===== config.mk =====
export PLATFORM = asap7
export DESIGN_NAME = decoder_frame_ctrl
export DESIGN_NICKNAME = d
export VERILOG_FILES = /design/src/rtl/decoder_frame_ctrl.sv
export SDC_FILE = /design/constraint.sdc
export NUM_CORES = 1
export LEC_CHECK = 0
export BUFFER_PORTS_ARGS = -buffer_cell BUFx2_ASAP7_75t_R
export CAP_MARGIN = 0
export CORE_MARGIN = 3
export CORE_UTILIZATION = 55
export CORNER = BC
export DETAILED_ROUTE_END_ITERATION = 7
export HOLD_SLACK_MARGIN = 2.0
export PLACE_DENSITY = 0.81
export SKIP_LAST_GASP = 1
export SLEW_MARGIN = 20
export SYNTH_ARGS = -nofsm -noshare
export SYNTH_HDL_FRONTEND = slang
export SYNTH_SLANG_ARGS = --single-unit

===== constraint.sdc =====
# times in ps, capacitances in fF
create_clock -name clk -period 400 [get_ports clk]
set_input_delay 20 -clock clk [delete_from_list [all_inputs] [get_ports clk]]
set_output_delay 20 -clock clk [all_outputs]
set_load 0.5 [all_outputs]

===== src/rtl/decoder_frame_ctrl.sv =====
// Frame sequencer for the (8,4) soft-decision decoder: serial sample framing, resync and output FIFO.
// Define DEC_FRAME_CNT_EN to add the frame_cnt delivered-frame counter.
module decoder_frame_ctrl #(
   parameter int OUT_DEPTH = 2
) (
   input  logic              clk,
   input  logic              reset,
   input  logic              s_valid,
   input  logic signed [5:0] s_data,
   input  logic              s_last,
   output logic              s_ready,
   input  logic              abort,
   output logic signed [5:0] dec_r [0:7],
   input  logic [3:0]        dec_m,
   output logic              m_valid,
   output logic [3:0]        m_data,
   input  logic              m_ready,
   output logic              frm_err
`ifdef DEC_FRAME_CNT_EN
   ,
   output logic [15:0]       frame_cnt
`endif
);

   localparam int AW = $clog2(OUT_DEPTH);

   typedef enum logic [1:0] {FILL, DECODE, HUNT} state_t;

   state_t     state_reg, state_next;
   logic [2:0] idx_reg, idx_next;
   logic       frm_err_reg, frm_err_next;
   logic       accept, wr_en, push, pop, fifo_full;
   logic [AW:0] wr_ptr_reg, rd_ptr_reg;
   logic [3:0] fifo_mem [OUT_DEPTH];

   assign s_ready   = !reset && (state_reg != DECODE);
   assign accept    = s_valid && s_ready;
   assign fifo_full = (wr_ptr_reg[AW] != rd_ptr_reg[AW]) &&
                      (wr_ptr_reg[AW-1:0] == rd_ptr_reg[AW-1:0]);
   assign m_valid   = (wr_ptr_reg != rd_ptr_reg);
   assign m_data    = m_valid ? fifo_mem[rd_ptr_reg[AW-1:0]] : 4'd0;
   // Push depends only on registered state, never on m_ready.
   assign push      = (state_reg == DECODE) && !fifo_full;
   assign pop       = m_valid && m_ready;
   assign frm_err   = frm_err_reg;

   always_ff @(posedge clk) begin
      if (reset) begin
         state_reg   <= FILL;
         idx_reg     <= 3'd0;
         frm_err_reg <= 1'b0;
      end else begin
         state_reg   <= state_next;
         idx_reg     <= idx_next;
         frm_err_reg <= frm_err_next;
      end
   end

   always_comb begin
      state_next   = state_reg;
      idx_next     = idx_reg;
      frm_err_next = 1'b0;
      wr_en        = 1'b0;
      case (state_reg)
         FILL: begin
            if (abort) begin
               idx_next = 3'd0;
            end else if (accept) begin
               wr_en = 1'b1;
               if (s_last && idx_reg == 3'd7) begin
                  state_next = DECODE;
                  idx_next   = 3'd0;
               end else if (s_last) begin
                  frm_err_next = 1'b1;
                  idx_next     = 3'd0;
               end else if (idx_reg == 3'd7) begin
                  frm_err_next = 1'b1;
                  idx_next     = 3'd0;
                  state_next   = HUNT;
               end else begin
                  idx_next = idx_reg + 3'd1;
               end
            end
         end
         HUNT: begin
            if (abort || (accept && s_last)) begin
               state_next = FILL;
               idx_next   = 3'd0;
            end
         end
         DECODE: begin
            if (!fifo_full) begin
               state_next = FILL;
               idx_next   = 3'd0;
            end
         end
         default: begin
            state_next = FILL;
            idx_next   = 3'd0;
         end
      endcase
   end

   // One register per codeword position; not cleared between frames.
   for (genvar gi = 0; gi < 8; gi++) begin : g_entry
      logic signed [5:0] entry_reg;
      always_ff @(posedge clk) begin
         if (reset)
            entry_reg <= 6'sd0;
         else if (wr_en && idx_reg == 3'(gi))
            entry_reg <= s_data;
      end
      assign dec_r[gi] = entry_reg;
   end

   always_ff @(posedge clk) begin
      if (push)
         fifo_mem[wr_ptr_reg[AW-1:0]] <= dec_m;
   end

   always_ff @(posedge clk) begin
      if (reset) begin
         wr_ptr_reg <= '0;
         rd_ptr_reg <= '0;
      end else begin
         if (push)
            wr_ptr_reg <= wr_ptr_reg + 1'b1;
         if (pop)
            rd_ptr_reg <= rd_ptr_reg + 1'b1;
      end
   end

`ifdef DEC_FRAME_CNT_EN
   always_ff @(posedge clk) begin
      if (reset)
         frame_cnt <= 16'd0;
      else if (pop)
         frame_cnt <= frame_cnt + 16'd1;
   end
`endif

endmodule


* Word-level counts from Yosys, hierarchy flattened *
Memory sizes are Yosys's and may differ from the RTL's. A register that Yosys moved wholly into a read port is not among the register bits.
Index checks and enable logic that the tools add are counted.
Widths: inputs -> output; s select.

storage, ports and cells
  memories = 1
  RAM bits = 8
  register bits after elaboration = 58

operators by class
  $add $sub $neg = 3
  bitwise gates (word level) = 2
  reduce and logical (&&, ||, !) cells = 23
  mux-type cells = 26
  equality and inequality tests = 20

memories
  memory    words  bits a word  rd ports  clocked after memory_dff  wr ports  RTL line  source
  fifo_mem  2      4            1         1                         1         34        logic [3:0] fifo_mem [OUT_DEPTH];

operators with widths
  operator             number
  $mux 3               7
  $logic_and 1x1->1    15
  $mux 2               7
  $eq 3x3->1 const B   4
  $mux 1               9
  $ne 3x3->1 const B   3
  $pmux 3 s3           1
  $ne 2x2->1 const B   4
  $eq 3x2->1 const B   2
  $pmux 2 s3           1
  $reduce_and 6->1     1
  $reduce_or 5->1      1
  $add 2x1->2 const B  2
  $mux 4               1
  $add 3x1->3 const B  1
  $eq 3x1->1 const B   1
  $logic_not 3->1      1
  $reduce_and 3->1     1
  $eq 2x1->1 const B   1
  $eq 2x2->1 const B   1
  $logic_not 1->1      2
  $logic_not 2->1      1
  $ne 2x1->1 const B   1
  $ne 2x2->1           1
  4 further kinds      5

* Depth between registers and ports, before layout *
Gate-level depths: netlist of the first run.

  depth after elaboration = 7
  depth in mapped cells = 7
  mapped depth without buffers = 4

* Worst setup path after synthesis of the first run *
No wires, ideal clock.

  kind = register to register
  start = register state_reg[1]
  end = register g_entry[0].entry_reg[0]
  buffers on the path = 1
  setup time = 15.2 ps
  data required time = 384.8 ps
  slack = 222.4 ps
  stages on the path, launching flop included = 6
  arrival time = 162.4 ps
  clock period less this slack = 177.6 ps
  cells stage by stage = DFFHQNx1 -> AND2x4 -> AND5x2 -> BUFx3 -> AO21x1 -> OA211x2

on the way
  longest elaborated chain between the ends = 7
  elaborated cells on any way between the ends = 8
  those cells by class = eq/ne: 1; mux: 3; reduce/logical: 4

RTL lines
  item                      RTL line  source
  start: declaration        29        state_t state_reg, state_next;
  start signal: assignment  53        state_reg <= state_next;
  $ne 2x1->1                36        assign s_ready = !reset && (state_reg != DECODE);
  $logic_and 1x1->1         36
  $logic_and 1x1->1         37        assign accept = s_valid && s_ready;
  $mux 1                    68        end else if (accept) begin
  $mux 1                    66        if (abort) begin
  $mux 1 (*)                64        case (state_reg)
  $logic_and 1x1->1 (*)     110       else if (wr_en && idx_reg == 3'(gi))
  end signal: assignment    111       entry_reg <= s_data;
  end: declaration          106       logic signed [5:0] entry_reg;

Every way passes the cells marked *; elsewhere a longest branch is shown, timed or not.
A chain may end at the register's enable or synchronous reset.

* Final worst setup path of the first run *
  start = register wr_ptr_reg[0]
  end = output port m_data[0]

on the way
  longest elaborated chain between the ends = 2

RTL lines
  item                      RTL line  source
  start: declaration        33        logic [AW:0] wr_ptr_reg, rd_ptr_reg;
  start signal: assignment  127       wr_ptr_reg <= wr_ptr_reg + 1'b1;
  $ne 2x2->1                40        assign m_valid = (wr_ptr_reg != rd_ptr_reg);
  $mux 4                    41        assign m_data = m_valid ? fifo_mem[rd_ptr_reg[AW-1:0]] : 4'd0;
  end: declaration          16        output logic [3:0] m_data,

No other way between the ends.

==> flow_summary_export.csv, run 1 <==
group,metric,value,unit
setup_path,crit_required,380,ps
synth,synth_nets,345,
synth,avgSynthCellArea,0.1341,um2
routing,drt_iter0_markers,62,
pwr,ir_drop,0.002686,V
setup_path,crit_fanout,14,
setup_path,critPathLaunch,"wr_ptr_reg[0]$_SDFFE_PP0P_",
pwr,powerDensity,9823,nW/um2
synth,synth_async_sr_flop_share,0,%
synth,synth-compound-area-share,28.31,%
placed_design,io_buffers,70,
routing,routed_via_density,6.864,
setup_path,rr_worst_depth,4,
synth,yosys.area_share.xor_xnor,1.817,%
timing,final_hold_viol_count,0,
synth,synth_area_leader_cell,"DFFHQNx1",
synth,yosysTopAreaCellShare,44.27,%
synth,synth-simple-area-share,14.73,%
timing,maxSlewViolCount,0,
timing,final-setup-viol-count,0,
cts,tritoncts,"done",
routing,dr.pass1.iters,4,
placed_design,gp_congestion,0.5130,
global_route,grt_overflow,0,
floorplanning,start_util,57.33,%
floorplanning,die_h,14.96,um
global_route,grt_pass1_wl,1.558,mm
timing,worstMarginPinSlew,99.33,ps
min_path,hp-class,"input pin to flip-flop",
routing,num_vias,3288,
timing,setup_tns,0,ps
timing,min_period_over_period,61.47,%
global_route,grt.total_usage,5.328,%
setup_path,worstPathArrival,226,ps
routing,drc,0,
timing,maxSlewHeadroom,68.96,%
synth,yosys_warnings,1,
cts,root_buffer,"BUFx2",
timing,post-route-min-period,245.9,ps
cts,clk_pin_slew,26,ps
timing,rsz0062_at_grt,"false",
routing,wl_m2,372,um
routing,routedWlPerCell,2.098,um
synth,synth_fa_ha_area_share,0,%
cts,htree_levels,3,
cts,clock_path_buffers,2,
routing,wl_m4,109,um
cells_and_area,post_route_cells_drive_above_1_share,46.27,%
synth,ys_ff_latch,67,
cells_and_area,fin_cells,479,
synth,synth_seq_area_share,44.27,%
synth,syn_area,44.13,um2
global_route,grt_pass1_vias,3014,
timing,skew,4.376,ps
synth,synth_area_leaders,"DFFHQNx1, OA211x2, AO21x1",
cts,cts.sinks,67,
cells_and_area,nets,426,
synth,synth_comb_area_leader,"compound AO/OA/AOI/OAI gates",
setup_path,timing.rr.start,"wr_ptr_reg[0]$_SDFFE_PP0P_",
setup_path,endpoint_kind,"output port",
setup_path,worst_setup_path_start_kind,"flip-flop",
cts,post-cts-setup-buffers,0,
cells_and_area,largest_reg_flops,48,
placed_design,detailed_place_hpwl,745.5,um
synth,synth.distinct_cells,29,
cts,clk_latency,46,ps
routing,wl_m3,473,um
cts,cts_made_buffers,9,
routing,ant_nets,0,
synth,syn_inst,329,
setup_path,path_class,"flip-flop to output port",
cells_and_area,antenna_cells,0,
floorplanning,io_pins,71,
setup_path,reg2reg_setup_slack,196,ps
cells_and_area,utilization,68.50,%
floorplanning,core_area,76.98,um2
routing,drt_wl_total,1.005,mm
floorplanning,fp-row-count,32,
timing,max_clock_freq,4067,MHz
outcome,status,"complete, no violations",
floorplanning,die_area,223.7,um2
setup_path,cp-endpoint,"m_data[0]",
pwr,p_leak,0.03573,uW
floorplanning,die_w,14.96,um
flow_run,maxCapViolCount,0,
synth,ys.flop_type,"DFFHQNx1",
placed_design,place_inst,445,
global_route,grt_max_degree,57,
cells_and_area,area_growth,19.49,%
setup_path,worstReg2RegEnd,"fifo_mem[0][1]$_DFFE_PP_",
[cells by family after synthesis]
group	Yosys count
flip-flops	67
AO/OA/AOI/OAI	114
buffers and inverters	81
XOR/XNOR	5
AND/OR/NAND/NOR	62
[metal layers]
metal  part of all wire (%)  up-vias  GRT usage [%]
M6                        0        0              0
M5                      4.9        0          2.128
M4                       11       49          2.615
M3                       47      192          10.24
M7                        0        -              0
M2                       37     1754          11.01
M1                        -     1293              -
[worst min path at each step]
stage,start,end,depth (start not counted)
after CTS,s_last,frm_err$_SDFF_PP0_,3
final,reset,idx_reg[0]$_SDFFE_PP0P_,3
after floorplan,dec_m[0],fifo_mem[0][0]$_DFFE_PP_,1
after global routing,reset,state_reg[1]$_SDFFE_PP0P_,3
after detailed placement,dec_m[3],fifo_mem[0][3]$_DFFE_PP_,2
after global placement,dec_m[3],fifo_mem[0][3]$_DFFE_PP_,2
[cell usage after synthesis (3+ instances only)]
library cell,instances
NAND2x2,6
AOI21x1,6
BUFx2,11
BUFx6f,3
OA211x2,54
AO21x1,40
INVx1,62
OR3x1,21
AND3x1,3
OA21x2,7
AOI211x1,3
NOR2x1,3
AND2x2,11
OR4x1,3
XNOR2x2,3
DFFHQNx1,67
NAND2x1,7
[cells in the final DEF (no fill, tap or decap), types with 4 or more instances in the layout]
cell / instances
BUFx2: 97
DFFHQNx1: 67
INVx1: 62
OA211x2: 54
AO21x1: 40
OR3x1: 21
AND2x2: 11
OA21x2: 7
NAND2x1: 7
NAND2x2: 6
AOI21x1: 6
BUFx12: 4
[metrics by stage]
| step | hold slack, ps | worst slack [ps] | total power [uW] | area, um2 |
|---|---|---|---|---|
| after floorplan | 23.58 | 222.4 | 283.6 | 44.13 |
| after global placement | 37.02 | 192.5 | 289.9 | 49.16 |
| after detailed placement | 37.23 | 191.3 | 290.1 | 49.16 |
| after CTS | 2.181 | 154.2 | 517.2 | 52.37 |
| after global routing | 5.936 | 144.8 | 527.0 | 52.74 |
| final | 6.678 | 154.1 | 518.0 | 52.74 |
[timing repair]
item                                   CTS  global route
hold buffers                            13             5
endpoints found under the hold margin   16             9
gates resized for setup                  0             0
[area by class of cell]
class / instances / area [um2]
clock buffer: 16 / 2.260
fill: 403 / 24.25
inverter: 63 / 2.858
multi-input combinational: 181 / 19.80
sequential: 67 / 19.54
tap: 64 / 1.866
timing repair buffer: 88 / 6.415
[where the power goes]
| part | internal (uW) | switching [uW] | leakage (uW) | total [uW] |
|---|---|---|---|---|
| clock network | 142 | 92.5 | 0.00194 | 235 |
| logic | 12.5 | 17.2 | 0.0228 | 29.7 |
| registers | 253 | 0.871 | 0.0110 | 254 |
| total | 407 | 111 | 0.0357 | 518 |
[critical path: stages, from the launching register on]
cell and delay (ps):
DFFHQNx1 78, XNOR2x2 38, NAND2x1 17, OA211x2 31, BUFx2 14
(Power assumes the default switching activity.)
==> run 2, diff against run 1 <==
Settings changed: ABC_AREA from default to 1, PLACE_DENSITY 0.81 to 0.79.
Clock period 400 ps to 233 ps, I/O delays scaled along.
==> flow_summary_export.csv, run 2 <==
group,metric,value,unit
floorplanning,die_area,253.9,um2
floorplanning,die_h,15.93,um
cts,tritoncts,"done",
cells_and_area,post_route_cells_drive_above_1_share,27.81,%
pwr,powerDensity,12460,nW/um2
cells_and_area,nets,519,
synth,netlist_top_cells_count,"INVx1, DFFHQNx1, AOI21x1",
flow_run,maxCapViolCount,0,
timing,maxSlewViolCount,0,
global_route,grt_overflow,0,
synth,yosys_warnings,1,
cts,clock_path_buffers,2,
synth,ys_ff_latch,67,
pwr,ir_drop,0.004164,V
global_route,grt_max_degree,58,
cts,cts.sinks,67,
routing,routedWlPerCell,1.995,um
timing,setup_tns,0,ps
cells_and_area,multi_input_area,29.39,um2
timing,final-setup-viol-count,0,
routing,routed_via_density,6.608,
cts,cts_resized,0,
cells_and_area,seqCellArea,19.54,um2
synth,yosysTopAreaCellShare,35.99,%
synth,synth_async_sr_flop_share,0,%
synth,syn_area,54.28,um2
synth,ys.flop_type,"DFFHQNx1",
cells_and_area,antenna_cells,0,
setup_path,crit_required,268,ps
global_route,grt_pass1_vias,3510,
placed_design,gp_congestion,0.5242,
routing,dr.pass1.iters,3,
routing,ant_nets,0,
cts,root_buffer,"BUFx2",
setup_path,crit_fanout,18,
setup_path,endpoint_kind,"flip-flop",
placed_design,placed_cell_area,60.51,um2
cts,post-cts-setup-buffers,0,
routing,drt_wl_total,1.151,mm
floorplanning,die_w,15.93,um
timing,worstMarginPinSlew,192.5,ps
min_path,hp-class,"input pin to flip-flop",
synth,synth.distinct_cells,23,
synth,synth_nets,427,
synth,synth_area_leader_cell,"DFFHQNx1",
pwr,p_leak,0.03890,uW
cells_and_area,final_common_cell,"BUFx2",
synth,avgSynthCellArea,0.1321,um2
setup_path,path_class,"flip-flop to flip-flop",
cts,clk_pin_slew,23,ps
cells_and_area,area_growth,17.57,%
floorplanning,core_area,93.38,um2
timing,maxSlewHeadroom,39.85,%
routing,num_vias,3813,
outcome,status,"complete, no violations",
timing,final_hold_viol_count,0,
synth,synth_seq_area_share,35.99,%
pwr,p_total,795.1,uW
cts,clk_latency,46,ps
timing,skew,3.941,ps
cells_and_area,nFillCells,481,
synth,synth_area_leaders,"DFFHQNx1, NAND3x1, AOI21x1",
floorplanning,fp-row-count,35,
cts,cts_made_buffers,9,
cells_and_area,design_area,63.82,um2
cts,cts_hold_buf,24,
setup_path,worstPathArrival,248,ps
cells_and_area,largest_reg_flops,48,
setup_path,worst_setup_path_start_kind,"flip-flop",
synth,syn_inst,411,
timing,post-route-min-period,213.1,ps
global_route,grt_pass1_wl,1.785,mm
routing,drc,0,
floorplanning,io_pins,71,
routing,drt_iter0_markers,39,
cts,htree_levels,3,
timing,min_period_over_period,91.48,%
cells_and_area,final_cell_mix,"BUFx2, INVx1, DFFHQNx1",
placed_design,io_buffers,70,
cells_and_area,utilization,68.34,%
timing,rsz0062_at_grt,"false",
synth,synth_most_common_cell,"INVx1",
timing,max_clock_freq,4692,MHz
global_route,grt.total_usage,5.548,%
placed_design,detailed_place_hpwl,871.3,um
floorplanning,start_util,58.13,%
-- run 2: cell types whose count changed in the layout (fill, tap and decap cells not counted), moves of 7 or more --
cell | previous run | this run
BUFx2 | 97 | 108
NAND3x1 | 0 | 54
OA211x2 | 54 | 0
OR3x1 | 21 | 0
INVx1 | 62 | 70
AO21x1 | 40 | 18
NAND2x1 | 7 | 16
OAI21x1 | 1 | 47
NOR2x1 | 3 | 27
OA21x2 | 7 | 0
AOI21x1 | 6 | 58
BUFx3 | 0 | 10
-- run 2: path summary, 6_finish.rpt --
check | slack, ps | cells after the start | end | from
worst max-delay path | 20 | 7 | g_entry[5].entry_reg[4]$_SDFFE_PP0P_ | state_reg[0]$_SDFFE_PP0P_
worst min-delay path | 8 | 4 | g_entry[7].entry_reg[2]$_SDFFE_PP0P_ | abort
worst max register to register | 20 | 7 | g_entry[5].entry_reg[4]$_SDFFE_PP0P_ | state_reg[0]$_SDFFE_PP0P_
worst min register to register | 37 | 1 | fifo_mem[0][1]$_DFFE_PP_ | fifo_mem[0][1]$_DFFE_PP_
-- run 2: cell families after synthesis --
family | count (synthesis) | share of synthesized area [%]
xor+xnor | 4 | 1.182
buf+inv | 100 | 9.858
compound gates | 124 | 25.79
flops | 67 | 35.99
simple gates | 116 | 27.18
-- run 2: final cells by class --
| type | count | share of cell area [%] |
|---|---|---|
| Timing Repair Buffer | 110 | 13.14 |
| Clock buffer | 14 | 1.988 |
| Inverter | 71 | 4.889 |
| Clock inverter | 1 | 0.1142 |
| Multi-Input combinational cell | 244 | 46.06 |
| Tap cell | 70 | 3.199 |
| Sequential cell | 67 | 30.61 |
-- run 2: routing by layer --
layer / part of all wire [%] / routed length (um) / global-route usage (%) / vias to the layer above
M7: 0 / 0 / 0 / -
M5: 5.6 / 65 / 2.241 / 2
M6: 0 / 0 / 0 / 0
M4: 11 / 127 / 2.847 / 55
M2: 37 / 431 / 11.62 / 2075
M3: 46 / 526 / 10.42 / 173
M1: - / - / - / 1508
-- run 2: metrics by stage --
step           setup slack, ps  cells  hold slack, ps
3_5_place_dp             26.97    535           28.30
2_1_floorplan            19.41    411           13.81
5_1_grt                  13.08    577           6.029
6_report                 19.85    577           7.831
4_1_cts                  22.04    574           2.209
3_3_place_gp             33.62    535           27.51
-- run 2: worst max-delay path: stages (launching register included) --
cell,delay [ps]
DFFHQNx1,50
INVx2,12
AOI21x1,15
NAND2x2,29
NOR2x2,20
NAND2x2,41
OAI21x1,15
AOI21x1,10
-- run 2: power breakdown --
group	switching [uW]	internal (uW)	total, uW
registers	4.68	438	442
clock network	153	114	267
logic	58.9	27.2	86.1
total	217	579	795
==> run 3, diff against run 2 <==
Settings changed: CTS_CLUSTER_DIAMETER from default to 40.
Clock period 233 ps to 280 ps, I/O delays scaled along.
==> flow_summary_export.csv, run 3 (synthesized netlist as in run 2, its figures left out) <==
group,metric,value,unit
cts,cts.sinks,67,
cells_and_area,nets,503,
cts,htree_levels,3,
routing,routedWlPerCell,2.030,um
routing,drt_iter0_markers,54,
routing,wl_m2,405,um
routing,num_vias,3737,
pwr,powerDensity,11970,nW/um2
cts,cts_hold_buf,15,
cts,post-cts-setup-buffers,0,
global_route,grt_pass1_wl,1.780,mm
timing,post-route-min-period,249.9,ps
timing,maxSlewHeadroom,49.68,%
cts,cts_resized,0,
cts,root_buffer,"BUFx2",
setup_path,rr_worst_depth,7,
placed_design,gp_congestion,0.5153,
routing,ant_nets,0,
floorplanning,core_area,93.38,um2
timing,max_clock_freq,4002,MHz
cells_and_area,post_route_cells_drive_above_1_share,25.61,%
cts,clk_latency,46,ps
routing,drt_wl_total,1.141,mm
cts,clock_path_buffers,2,
cells_and_area,final_common_cell,"BUFx2",
timing,final-setup-viol-count,0,
floorplanning,die_w,15.93,um
cells_and_area,final_cell_mix,"BUFx2, INVx1, DFFHQNx1",
setup_path,worstPathArrival,284,ps
floorplanning,fp-row-count,35,
setup_path,endpoint_kind,"flip-flop",
setup_path,reg2reg_setup_slack,30,ps
setup_path,crit_required,314,ps
setup_path,worst_setup_path_start_kind,"flip-flop",
timing,worstMarginPinSlew,161.0,ps
floorplanning,io_pins,71,
global_route,grt_max_degree,58,
floorplanning,die_area,253.9,um2
pwr,p_leak,0.03828,uW
global_route,grt_pass1_vias,3494,
cells_and_area,nFillCells,474,
floorplanning,die_h,15.93,um
routing,drc,0,
pwr,p_total,756.3,uW
timing,rsz0062_at_grt,"false",
routing,wl_m3,551,um
timing,setup_tns,0,ps
cts,tritoncts,"done",
placed_design,io_buffers,70,
global_route,grt_overflow,0,
cts,clk_pin_slew,27,ps
routing,routed_via_density,6.649,
timing,maxSlewViolCount,0,
routing,dr.pass1.iters,2,
setup_path,crit_fanout,24,
cts,cts_made_buffers,9,
routing,wl_m4,130,um
flow_run,maxCapViolCount,0,
timing,final_hold_viol_count,0,
cells_and_area,antenna_cells,0,
cells_and_area,largest_reg_flops,48,
placed_design,detailed_place_hpwl,855,um
min_path,hp-class,"input pin to flip-flop",
setup_path,path_class,"flip-flop to flip-flop",
pwr,ir_drop,0.005375,V
cells_and_area,area_growth,16.44,%
outcome,status,"complete, no violations",
floorplanning,start_util,58.13,%
timing,skew,3.961,ps
timing,min_period_over_period,89.23,%
global_route,grt.total_usage,5.491,%
min_path,min_path_cells,3,
==> run 3: cell types whose count changed in the layout (fill, tap and decap cells not counted), sizes merged <==
cell and delta:
BUF -17, INV +2
==> run 3: final timing paths <==
check | startpoint | end
max | state_reg[0]$_SDFFE_PP0P_ | g_entry[0].entry_reg[0]$_SDFFE_PP0P_
min | s_data[0] | g_entry[3].entry_reg[0]$_SDFFE_PP0P_
max reg2reg | state_reg[0]$_SDFFE_PP0P_ | g_entry[0].entry_reg[0]$_SDFFE_PP0P_
min reg2reg | fifo_mem[0][0]$_DFFE_PP_ | fifo_mem[0][0]$_DFFE_PP_
==> run 3: metrics by stage <==
stage                     cell area [um2]  setup WS [ps]  hold WS, ps  std cells  util [%]
after floorplan                     54.28          66.41        16.16        411         -
after global placement              59.69          47.60        29.98        527     63.92
after detailed placement            59.69          42.11        30.47        527     63.92
after CTS                           62.91          34.42        2.631        558     67.37
after global routing                63.20          19.51        2.154        562     67.68
final                               63.20          30.14        3.612        562     67.68
==> run 3: per-layer routing <==
layer	global-route usage [%]	up-vias
M7	0	-
M6	0	0
M5	1.891	2
M4	2.738	53
M3	10.98	191
M2	11.08	2014
M1	-	1477
==> run 3: final cells by class <==
class / count / area, um2 / area share [%]
Clock buffer: 13 / 1.881 / 2.976
Clock inverter: 3 / 0.2479 / 0.3922
Inverter: 71 / 3.120 / 4.937
Multi-Input combinational cell: 244 / 29.39 / 46.51
Sequential cell: 67 / 19.54 / 30.91
Tap cell: 70 / 2.041 / 3.230
Timing Repair Buffer: 94 / 6.984 / 11.05
==> run 3: report_power, final <==
group | switching (uW) | internal (uW) | leakage (uW) | total (uW)
Combinational | 48.0 | 19.7 | 0.0255 | 67.8
Sequential | 3.87 | 365 | 0.0110 | 368
Clock | 143 | 177 | 0.00180 | 320
Total | 195 | 561 | 0.0383 | 756
==> run 3: critical path, stage by stage, from the launching register on <==
cell and delay [ps]:
DFFHQNx1 51, INVx2 12, AOI21x1 15, NAND2x2 29, NOR2x2 32, NAND2x2 58
OAI21x1 16, AOI21x1 10
